## src/rtl/cory_pipe_buf.sv

```systemverilog
// D-entry valid/ready elastic buffer (flop circular buffer) with occupancy count.
// Optional synchronous flush when CORY_PIPE_BUF_FLUSH_EN is defined.
module cory_pipe_buf #(
  parameter int N     = 8,
  parameter int D     = 4,
  parameter int SPEED = 0,
  localparam int CW   = $clog2(D + 1),
  localparam int PW   = (D > 1) ? $clog2(D) : 1
) (
  input  logic          clk,
  input  logic          reset_n,
  input  logic          i_a_v,
  input  logic [N-1:0]  i_a_d,
  output logic          o_a_r,
  output logic          o_z_v,
  output logic [N-1:0]  o_z_d,
  input  logic          i_z_r,
`ifdef CORY_PIPE_BUF_FLUSH_EN
  input  logic          i_flush,
`endif
  output logic [CW-1:0] o_cnt
);

  if (N < 1 || D < 1) begin : g_bad_param
    $error("cory_pipe_buf: N and D must both be >= 1");
  end

  logic [N-1:0]  r_mem [D];
  logic [PW-1:0] r_wr_ptr;
  logic [PW-1:0] r_rd_ptr;
  logic [CW-1:0] r_cnt;

  logic w_flush;
  logic w_full;
  logic w_push;
  logic w_pop;

`ifdef CORY_PIPE_BUF_FLUSH_EN
  assign w_flush = i_flush;
`else
  assign w_flush = 1'b0;
`endif

  assign w_full = (r_cnt == CW'(D));
  assign o_z_v  = (r_cnt != '0);
  assign o_z_d  = r_mem[r_rd_ptr];
  assign o_cnt  = r_cnt;
  assign w_pop  = o_z_v & i_z_r;
  assign w_push = i_a_v & o_a_r;

  // SPEED=1 trades D=1 throughput for a ready with no path from i_z_r.
  if (SPEED != 0) begin : g_rdy_reg
    assign o_a_r = ~w_full & ~w_flush;
  end else begin : g_rdy_comb
    assign o_a_r = (~w_full | w_pop) & ~w_flush;
  end

  always_ff @(posedge clk or negedge reset_n) begin
    if (!reset_n) begin
      for (int i = 0; i < D; i++) r_mem[i] <= '0;
    end else if (w_push) begin
      r_mem[r_wr_ptr] <= i_a_d;
    end
  end

  always_ff @(posedge clk or negedge reset_n) begin
    if (!reset_n) begin
      r_wr_ptr <= '0;
      r_rd_ptr <= '0;
      r_cnt    <= '0;
    end else if (w_flush) begin
      // Flush wins over a same-cycle pop; storage is left as-is.
      r_wr_ptr <= '0;
      r_rd_ptr <= '0;
      r_cnt    <= '0;
    end else begin
      if (w_push) r_wr_ptr <= (r_wr_ptr == PW'(D - 1)) ? '0 : r_wr_ptr + PW'(1);
      if (w_pop)  r_rd_ptr <= (r_rd_ptr == PW'(D - 1)) ? '0 : r_rd_ptr + PW'(1);
      case ({w_push, w_pop})
        2'b10:   r_cnt <= r_cnt + CW'(1);
        2'b01:   r_cnt <= r_cnt - CW'(1);
        default: r_cnt <= r_cnt;
      endcase
    end
  end

endmodule

```

## config.mk

```make
export PLATFORM = asap7
export DESIGN_NAME = cory_pipe_buf
export DESIGN_NICKNAME = d
export VERILOG_FILES = /design/src/rtl/cory_pipe_buf.sv
export SDC_FILE = /design/constraint.sdc
export NUM_CORES = 1
export LEC_CHECK = 0
export BUFFER_PORTS_ARGS = -buffer_cell BUFx2_ASAP7_75t_R
export CORE_UTILIZATION = 60
export CORNER = WC
export CTS_BUF_LIST = BUFx8_ASAP7_75t_R
export CTS_CLUSTER_SIZE = 8
export DETAILED_ROUTE_END_ITERATION = 16
export PLACE_DENSITY_LB_ADDON = 0.3
export SLEW_MARGIN = 0
export SYNTH_ARGS = -nofsm -noshare
export SYNTH_HDL_FRONTEND = slang
export SYNTH_SLANG_ARGS = --single-unit
```

## constraint.sdc

```tcl
# times in ps, capacitances in fF
create_clock -name clk -period 670 [get_ports clk]
set_input_delay 201 -clock clk [delete_from_list [all_inputs] [get_ports clk]]
set_output_delay 201 -clock clk [all_outputs]
set_load 1 [all_outputs]
```

==> results.py, run 1 <==
metrics = {
    "setup_path": {
        "crit_top_cell": "BUFx2",
        "criticalPathCategory": "flop to primary output",
        "critPathArrivalTime_ps": 393,
        "cp_slowest_cell": "DFFASRHQNx1",
        "required_ps": 469,
        "critPathCaptureType": "primary output",
        "crit_path_max_fanout": 20,
        "cpPeakStageDelay_ps": 90,
        "startpoint_type": "flop",
        "crit_chain": "BUFx2 -> NAND2x1 -> OA211x2 -> AO21x1 -> BUFx2",
    },
    "detailed_routing": {
        "routed-via-count": 2119,
        "avgRoutedWirePerCell_um": 1.59,
        "drt_wl_total_um": 521,
        "vias_per_cell": 6.48,
        "drt_pass1_iterations": 4,
        "wl_m2_um": 193,
        "wl_m3_um": 254,
        "drcViolationCount": 0,
        "dr.max_layer_used": "M5",
        "ant_nets": 0,
        "dr_wl_m4_um": 60,
        "drt-initial-drc-count": 51,
    },
    "grt": {
        "grtUsageTotal": 0.0799,
        "grt_pass1_vias": 1907,
        "grt_max_degree": 40,
        "grt_remaining_overflow": 0,
        "grt_pass1_wl_um": 867,
    },
    "placement": {
        "routabilityCongestion": 0.508,
        "hpwl_um": 343,
        "port_buffers": 24,
        "place_ws_ps": 134,
    },
    "clock_tree": {
        "cts-buffers-inserted": 5,
        "ctsRootBufferMaster": "BUFx8",
        "cts_resized": 0,
        "cts.sinks": 39,
        "cts_setup_buffers": 0,
        "insertion_delay_ps": 67,
        "cts_buffer_depth": 2,
        "htree_levels": 2,
        "ctsHoldBuffers": 0,
        "cts_tree": "done",
        "path_clk_slew_ps": 22,
    },
    "timing": {
        "worst_pin_slew_ps": 256,
        "maxSlewViolCount": 0,
        "rsz0062_at_grt": "false",
        "hold_viol": 0,
        "min_period_ps": 594,
        "setup_viol": 0,
        "fin_crit_sh": 0.887,
        "fin_hold_ws_ps": 106,
        "slew_headroom": 0.201,
        "fmax_mhz": 1680,
        "worst_slack_ps": 76.0,
        "fin_skew_ps": 3.01,
        "final.setup.tns_ps": 0,
    },
    "finish": {
        "fin_nets": 286,
        "area_growth_pct": 17.0,
        "drive_gt1_frac": 0.349,
        "fill_cells": 270,
        "n_antenna_cell": 0,
    },
    "yosys": {
        "synth-seq-cells": 39,
        "avgSynthCellArea_um2": 0.145,
        "ys.warnings.count": 1,
        "synth_cell_type_count": 26,
        "netlist_area_um2": 30.8,
        "synth_cells": 213,
        "seq_area_frac_synth": 0.480,
    },
    "die": {
        "dieArea_um2": 84.0,
        "rows": 26,
        "die_w_um": 9.16,
        "initial_core_util": 0.615,
        "ios": 25,
        "die_h_um": 9.16,
        "core-area_um2": 50.0,
    },
    "flow_run": {
        "maxCapViolCount": 0,
    },
    "power_and_ir_drop": {
        "p_per_area_nw_per_um2": 8140,
        "leakage_uw": 0.308,
        "ir_drop_uv": 1700,
    },
    "worst_hold_path": {
        "hp-class": "flop to flop",
    },
    "run_status": {
        "outcome": "completed",
    },
}
-- worst paths after layout --
| kind | from | endpoint | slack, ps | cells after the start |
|---|---|---|---|---|
| hold / removal | r_mem[14]$_DFFE_PN0P_ | r_mem[14]$_DFFE_PN0P_ | 106 | 2 |
| max in group asynchronous | reset_n | r_mem[6]$_DFFE_PN0P_ | 434 | 1 |
| min in group asynchronous | reset_n | r_mem[12]$_DFFE_PN0P_ | 187 | 1 |
| hold reg to reg | r_mem[14]$_DFFE_PN0P_ | r_mem[14]$_DFFE_PN0P_ | 106 | 2 |
| setup reg to reg | o_cnt[2]$_DFFE_PN0P_ | r_mem[23]$_DFFE_PN0P_ | 251 | 4 |
| setup / recovery | r_rd_ptr[0]$_DFFE_PN0P_ | o_z_d[4] | 76 | 5 |
-- placed cells by master (no fill, tap or decap), drive strengths merged --
cell / n
OA211: 9
AO21: 19
TIEHI: 39
OR5: 1
OR3: 8
NAND2: 36
AND4: 1
NOR2: 3
AOI211: 1
XNOR2: 3
AND2: 4
NAND3: 1
BUF: 32
AO211: 2
DFFASRHQN: 39
OA21: 35
AO221: 1
INV: 27
AND3: 11
AOI21: 3
-- area by class of cell --
| type | instances | area (um2) | area share |
|---|---|---|---|
| inverters | 24 | 1.05 | 0.0291 |
| tie cells | 39 | 1.71 | 0.0473 |
| multi-input cells | 138 | 14.0 | 0.388 |
| clock inverters | 3 | 0.146 | 0.00405 |
| flip-flops and latches | 39 | 14.8 | 0.410 |
| clock buffers | 5 | 0.875 | 0.0243 |
| repair buffers | 27 | 1.97 | 0.0546 |
| well taps | 52 | 1.52 | 0.0421 |
-- cells in the mapped netlist (all sizes together) --
master,number,area [um2]
XNOR2,3,0.481
AO211,2,0.467
DFFASRHQN,39,14.8
AO221,1,0.146
NOR2,3,0.321
TIEHI,1,0.0437
BUF,11,0.919
AOI211,1,0.175
NAND2,36,3.21
AND2,4,0.408
AND4,1,0.102
OA21,35,3.57
AND3,11,0.962
OR5,1,0.117
INV,24,1.05
OR3,8,0.700
AOI21,3,0.350
AO21,19,1.78
NAND3,1,0.160
OA211,9,1.05
-- logic make-up after synthesis --
group / synth area share
flip-flops: 0.480
XOR/XNOR: 0.0156
AND/OR/NAND/NOR: 0.194
AO/OA/AOI/OAI: 0.245
other: 0.00142
buffers and inverters: 0.0639
-- flip-flops by register name (all words and copies together) (netlist names) --
name and flops:
r_rd_ptr 2, o_cnt 3, r_wr_ptr 2, r_mem 32
-- report_power, final --
part	internal, uW	total, uW	switching [uW]
combinational	78.5	143	64.0
clock	20.6	38.1	17.5
sequential	93.4	113	19.1
-- routing by layer --
metal	vias up	global-route usage
M1	794	-
M2	1178	0.189
M3	131	0.152
M4	16	0.0278
M5	0	0.0220
M6	0	0
M7	-	0
-- critical path, delay by kind of cell (launching register included) --
kind / cells / cell delay (ps)
flip-flops: 1 / 90
AO/OA/AOI/OAI: 2 / 92
AND/OR/NAND/NOR: 1 / 24
buffers and inverters: 2 / 115
-- metrics by stage --
| stage | total power [uW] | cell area (um2) | utilization | cells |
|---|---|---|---|---|
| after floorplan | 231 | 32.5 | - | 251 |
| after global placement | 254 | 35.0 | 0.700 | 319 |
| after detailed placement | 256 | 35.0 | 0.700 | 319 |
| after CTS | 294 | 36.0 | 0.720 | 327 |
| after global routing | 305 | 36.0 | 0.720 | 327 |
| final | 293 | 36.0 | 0.720 | 327 |
(Power assumes the default switching activity.)
==> run 2: changes to the inputs <==
--- a/config.mk
+++ b/config.mk
@@ -12,6 +12,7 @@
 export CTS_CLUSTER_SIZE = 8
 export DETAILED_ROUTE_END_ITERATION = 16
 export PLACE_DENSITY_LB_ADDON = 0.3
+export REMOVE_ABC_BUFFERS = 1
 export SLEW_MARGIN = 0
 export SYNTH_ARGS = -nofsm -noshare
 export SYNTH_HDL_FRONTEND = slang
==> run 2 against run 1 <==
Effect of this change:
- global-route usage down 0.11 points
- clock skew shrank 0.20 ps
- critical path depth did not move
- worst hold slack got worse by 0.099 ps
- worst setup slack better by 8.7 ps
- sequential share of layout area did not move
- die area is the same
- critical path type unchanged
- highest routed layer unchanged
==> results.py, run 2 (synthesis results as in run 1) <==
metrics = {
    "die": {
        "rows": 26,
        "die_h_um": 9.16,
        "dieArea_um2": 84.0,
        "initial_core_util": 0.615,
        "die_w_um": 9.16,
        "ios": 25,
        "core-area_um2": 50.0,
    },
    "setup_path": {
        "startpoint_type": "flop",
        "r2r_slack_ps": 252,
        "r2r_end": "r_mem[19]$_DFFE_PN0P_",
        "critPathCaptureType": "primary output",
        "critPathArrivalTime_ps": 384,
        "crit_start": "r_rd_ptr[0]$_DFFE_PN0P_",
        "crit_path_max_fanout": 20,
        "reg2reg_depth": 4,
        "rr_startpoint": "o_cnt[2]$_DFFE_PN0P_",
        "required_ps": 469,
        "criticalPathCategory": "flop to primary output",
    },
    "grt": {
        "gr-usage-m4": 0.0292,
        "grt_remaining_overflow": 0,
        "gr-usage-m3": 0.161,
        "grt_max_degree": 40,
        "grtUsageTotal": 0.0787,
        "grt_pass1_vias": 1952,
        "grt_util_m2": 0.171,
        "grt_pass1_wl_um": 865,
        "grt-busiest-layer": "M2",
    },
    "finish": {
        "largest_reg_flops": 32,
        "regMostFlops": "r_mem",
        "area_growth_pct": 17.0,
        "fin_nets": 286,
        "multiInputGateArea_um2": 14.0,
        "mostFrequentLayoutCells": "39 x DFFASRHQNx1, 39 x TIEHIx1, 35 x NAND2x1, 35 x OA21x2, 27 x BUFx2",
        "fill_cells": 273,
        "drive_gt1_frac": 0.349,
        "final_area_um2": 36.0,
        "ff_latch_area_um2": 14.8,
        "n_antenna_cell": 0,
    },
    "timing": {
        "fmax_mhz": 1710,
        "fin_skew_ps": 2.82,
        "final.setup.tns_ps": 0,
        "min_period_ps": 585,
        "fin_crit_sh": 0.873,
        "hold_viol": 0,
        "slew_headroom": 0.203,
        "worst_pin_slew_ps": 255,
        "setup_viol": 0,
        "maxSlewViolCount": 0,
        "rsz0062_at_grt": "false",
    },
    "clock_tree": {
        "htree_levels": 2,
        "cts_tree": "done",
        "ctsHoldBuffers": 0,
        "ctsRootBufferMaster": "BUFx8",
        "cts_setup_buffers": 0,
        "cts.sinks": 39,
        "cts_buffer_depth": 2,
        "insertion_delay_ps": 67,
        "cts_resized": 0,
        "path_clk_slew_ps": 23,
        "cts-buffers-inserted": 5,
    },
    "run_status": {
        "outcome": "completed",
    },
    "flow_run": {
        "maxCapViolCount": 0,
    },
    "worst_hold_path": {
        "hold_end": "r_mem[24]$_DFFE_PN0P_",
        "hp-class": "flop to flop",
        "whs_path_depth": 2,
        "min_from": "r_mem[24]$_DFFE_PN0P_",
    },
    "detailed_routing": {
        "vias_per_cell": 6.41,
        "routed-via-count": 2096,
        "avgRoutedWirePerCell_um": 1.59,
        "drcViolationCount": 0,
        "drt-initial-drc-count": 18,
        "drt_wl_total_um": 520,
        "ant_nets": 0,
        "drt_pass1_iterations": 2,
    },
    "power_and_ir_drop": {
        "ir_drop_uv": 1870,
        "leakage_uw": 0.308,
        "p_per_area_nw_per_um2": 8130,
    },
    "placement": {
        "routabilityCongestion": 0.541,
        "hpwl_um": 359,
        "port_buffers": 24,
        "place_area_um2": 35.0,
    },
}
run 2: routing by layer:
layer / vias to the layer above / routed length (um)
M1: 794 / -
M2: 1170 / 188
M3: 114 / 266
M4: 18 / 49
M5: 0 / 15
M6: 0 / 0
M7: - / 0
run 2: final cells by class:
type	count	area share
Clock inverter	3	0.00405
Sequential cell	39	0.410
Tie cell	39	0.0473
Multi-Input combinational cell	138	0.388
Clock buffer	5	0.0243
Timing Repair Buffer	27	0.0546
Inverter	24	0.0291
Tap cell	52	0.0421
run 2: per-stage QoR:
step / utilization / cells / hold WS [ps] / total power (uW) / worst slack [ps]
2_1_floorplan: - / 240 / 102 / 225 / 105
3_3_place_gp: 0.700 / 319 / 105 / 254 / 135
3_5_place_dp: 0.700 / 319 / 105 / 256 / 134
4_1_cts: 0.720 / 327 / 105 / 294 / 84.4
5_1_grt: 0.720 / 327 / 109 / 304 / 71.4
6_report: 0.720 / 327 / 105 / 293 / 84.8
run 2: worst max-delay path, stage by stage (launching register included):
cell and delay, ps:
DFFASRHQNx1 86, BUFx2 81, NAND2x1 22, OA211x2 58, AO21x1 34, BUFx2 31
run 2: worst max-delay path by stage:
stage | end | slack (ps) | cells past startpoint
floorplan | o_z_d[7] | 105 | 3
global placement | o_a_r | 135 | 4
detailed placement | o_a_r | 134 | 4
CTS | o_z_d[1] | 84 | 5
global route | o_z_d[1] | 71 | 5
finish | o_z_d[5] | 85 | 5
run 2: report_power, final:
part | leakage, uW | internal [uW] | switching, uW
combinational | 0.190 | 78.5 | 61.7
sequential | 0.0998 | 93.4 | 21.3
clock | 0.0179 | 20.6 | 17.4
==> run 3: changes to the inputs <==
--- a/config.mk
+++ b/config.mk
@@ -6,9 +6,10 @@
 export NUM_CORES = 1
 export LEC_CHECK = 0
 export BUFFER_PORTS_ARGS = -buffer_cell BUFx2_ASAP7_75t_R
-export CORE_UTILIZATION = 60
+export CORE_UTILIZATION = 30
 export CORNER = WC
 export CTS_BUF_LIST = BUFx8_ASAP7_75t_R
+export CTS_CLUSTER_DIAMETER = 25
 export CTS_CLUSTER_SIZE = 8
 export DETAILED_ROUTE_END_ITERATION = 16
 export PLACE_DENSITY_LB_ADDON = 0.3
==> run 3 against run 2 <==
Effect of this change:
- core utilization decreased by 36 points
- global-route usage down 2.9 points
- clock skew up 0.64 ps
- via count is 3.1% lower
- clock power increased by 9.5%
- final cell count up 6.7%
- cell area grew 2.2%
- sequential power barely moved
- fmax fell by 0.59%
- register-to-register slack worse by 6 ps
- critical path type unchanged
- largest power group unchanged
- highest routed layer unchanged
==> results.py, run 3 (synthesis results as in run 1) <==
metrics = {
    "run_status": {
        "outcome": "completed",
    },
    "grt": {
        "grt_max_degree": 29,
        "grtUsageTotal": 0.0494,
        "grt_pass1_vias": 1913,
        "grt_remaining_overflow": 0,
        "grt_pass1_wl_um": 930,
    },
    "detailed_routing": {
        "drt_pass1_iterations": 4,
        "avgRoutedWirePerCell_um": 1.64,
        "drt-initial-drc-count": 50,
        "drt_wl_total_um": 571,
        "vias_per_cell": 5.82,
        "drcViolationCount": 0,
        "ant_nets": 0,
        "routed-via-count": 2032,
    },
    "timing": {
        "fin_crit_sh": 0.879,
        "setup_viol": 0,
        "maxSlewViolCount": 0,
        "fmax_mhz": 1700,
        "worst_slack_ps": 81.3,
        "fin_hold_ws_ps": 105,
        "fin_skew_ps": 3.45,
        "worst_pin_slew_ps": 237,
        "rsz0062_at_grt": "false",
        "hold_viol": 0,
        "final.setup.tns_ps": 0,
        "slew_headroom": 0.260,
        "min_period_ps": 589,
    },
    "clock_tree": {
        "cts_buffer_depth": 2,
        "cts_tree": "done",
        "cts.sinks": 39,
        "ctsHoldBuffers": 0,
        "htree_levels": 2,
        "path_clk_slew_ps": 23,
        "ctsRootBufferMaster": "BUFx8",
        "cts-buffers-inserted": 5,
        "cts_resized": 0,
        "insertion_delay_ps": 67,
        "cts_setup_buffers": 0,
    },
    "die": {
        "dieArea_um2": 147,
        "core-area_um2": 101,
        "die_h_um": 12.1,
        "initial_core_util": 0.305,
        "die_w_um": 12.1,
        "ios": 25,
        "rows": 37,
    },
    "setup_path": {
        "criticalPathCategory": "flop to primary output",
        "crit_chain": "BUFx2 -> NAND2x1 -> OA211x2 -> AO21x1 -> BUFx2",
        "critPathArrivalTime_ps": 388,
        "cp_top_family": "buffers and inverters",
        "crit_path_max_fanout": 20,
        "required_ps": 469,
        "startpoint_type": "flop",
        "reg2reg_depth": 4,
        "cp_slowest_cell": "DFFASRHQNx1",
        "rr_startpoint": "o_cnt[2]$_DFFE_PN0P_",
        "r2r_end": "r_mem[16]$_DFFE_PN0P_",
        "r2r_slack_ps": 246,
        "cpPeakStageDelay_ps": 85,
        "cp_num_buf_inv": 2,
        "critPathCaptureType": "primary output",
        "crit_top_cell": "BUFx2",
    },
    "finish": {
        "fin_nets": 287,
        "regMostFlops": "r_mem",
        "finish.utilization": 0.365,
        "final_area_um2": 36.8,
        "n_antenna_cell": 0,
        "area_growth_pct": 19.6,
        "drive_gt1_frac": 0.356,
        "largest_reg_flops": 32,
        "mostFrequentLayoutCells": "39 x DFFASRHQNx1, 39 x TIEHIx1, 35 x NAND2x1, 35 x OA21x2, 28 x BUFx2",
    },
    "placement": {
        "place_ws_ps": 135,
        "hpwl_um": 393,
        "routabilityCongestion": 0.537,
        "port_buffers": 24,
        "place_area_um2": 35.7,
    },
    "flow_run": {
        "maxCapViolCount": 0,
    },
    "power_and_ir_drop": {
        "leakage_uw": 0.311,
        "ir_drop_uv": 1620,
        "p_per_area_nw_per_um2": 8060,
    },
    "worst_hold_path": {
        "min_from": "r_mem[12]$_DFFE_PN0P_",
        "hold_end": "r_mem[12]$_DFFE_PN0P_",
        "whs_path_depth": 2,
        "hp-class": "flop to flop",
    },
}
==> run 3: layout make-up <==
type / count / area (um2)
fill: 519 / 64.0
timing repair buffer: 28 / 2.04
tie: 39 / 1.71
tap: 74 / 2.16
clock buffer: 6 / 1.05
inverter: 24 / 1.05
sequential: 39 / 14.8
clock inverter: 1 / 0.0583
multi-input combinational: 138 / 14.0
==> run 3: worst reg2reg max path, delay by kind of cell (launching register included) <==
| kind | cells | stage delay, ps |
|---|---|---|
| flops | 1 | 131 |
| compound gates | 2 | 151 |
| simple gates | 2 | 115 |
==> run 3: how the worst max path moves through the flow <==
stage / start / endpoint / slack [ps] / cells past startpoint
floorplan: r_rd_ptr[0]$_DFFE_PN0P_ / o_z_d[7] / 105 / 3
global route: r_rd_ptr[0]$_DFFE_PN0P_ / o_z_d[6] / 67 / 5
detailed placement: i_z_r / o_a_r / 135 / 4
finish: r_rd_ptr[0]$_DFFE_PN0P_ / o_z_d[3] / 81 / 5
global placement: i_z_r / o_a_r / 136 / 4
CTS: r_rd_ptr[0]$_DFFE_PN0P_ / o_z_d[2] / 81 / 5
==> run 3: through the flow <==
step                total power [uW]  std cells
floorplan                        225        240
global placement                 257        342
detailed placement               257        342
CTS                              299        349
global route                     310        349
finish                           297        349
==> run 3: layer usage <==
layer | share of wire | global-route usage | routed length, um
M7 | 0 | 0 | 0
M6 | 0 | 0 | 0
M5 | 0.026 | 0.0147 | 15
M4 | 0.075 | 0.0183 | 43
M3 | 0.46 | 0.0908 | 261
M2 | 0.44 | 0.120 | 251
==> run 3: power breakdown <==
group / total (uW) / switching, uW / internal [uW]
logic: 143 / 64.2 / 78.6
clock network: 41.6 / 17.5 / 24.1
registers: 112 / 18.9 / 93.3
total: 297 / 101 / 196
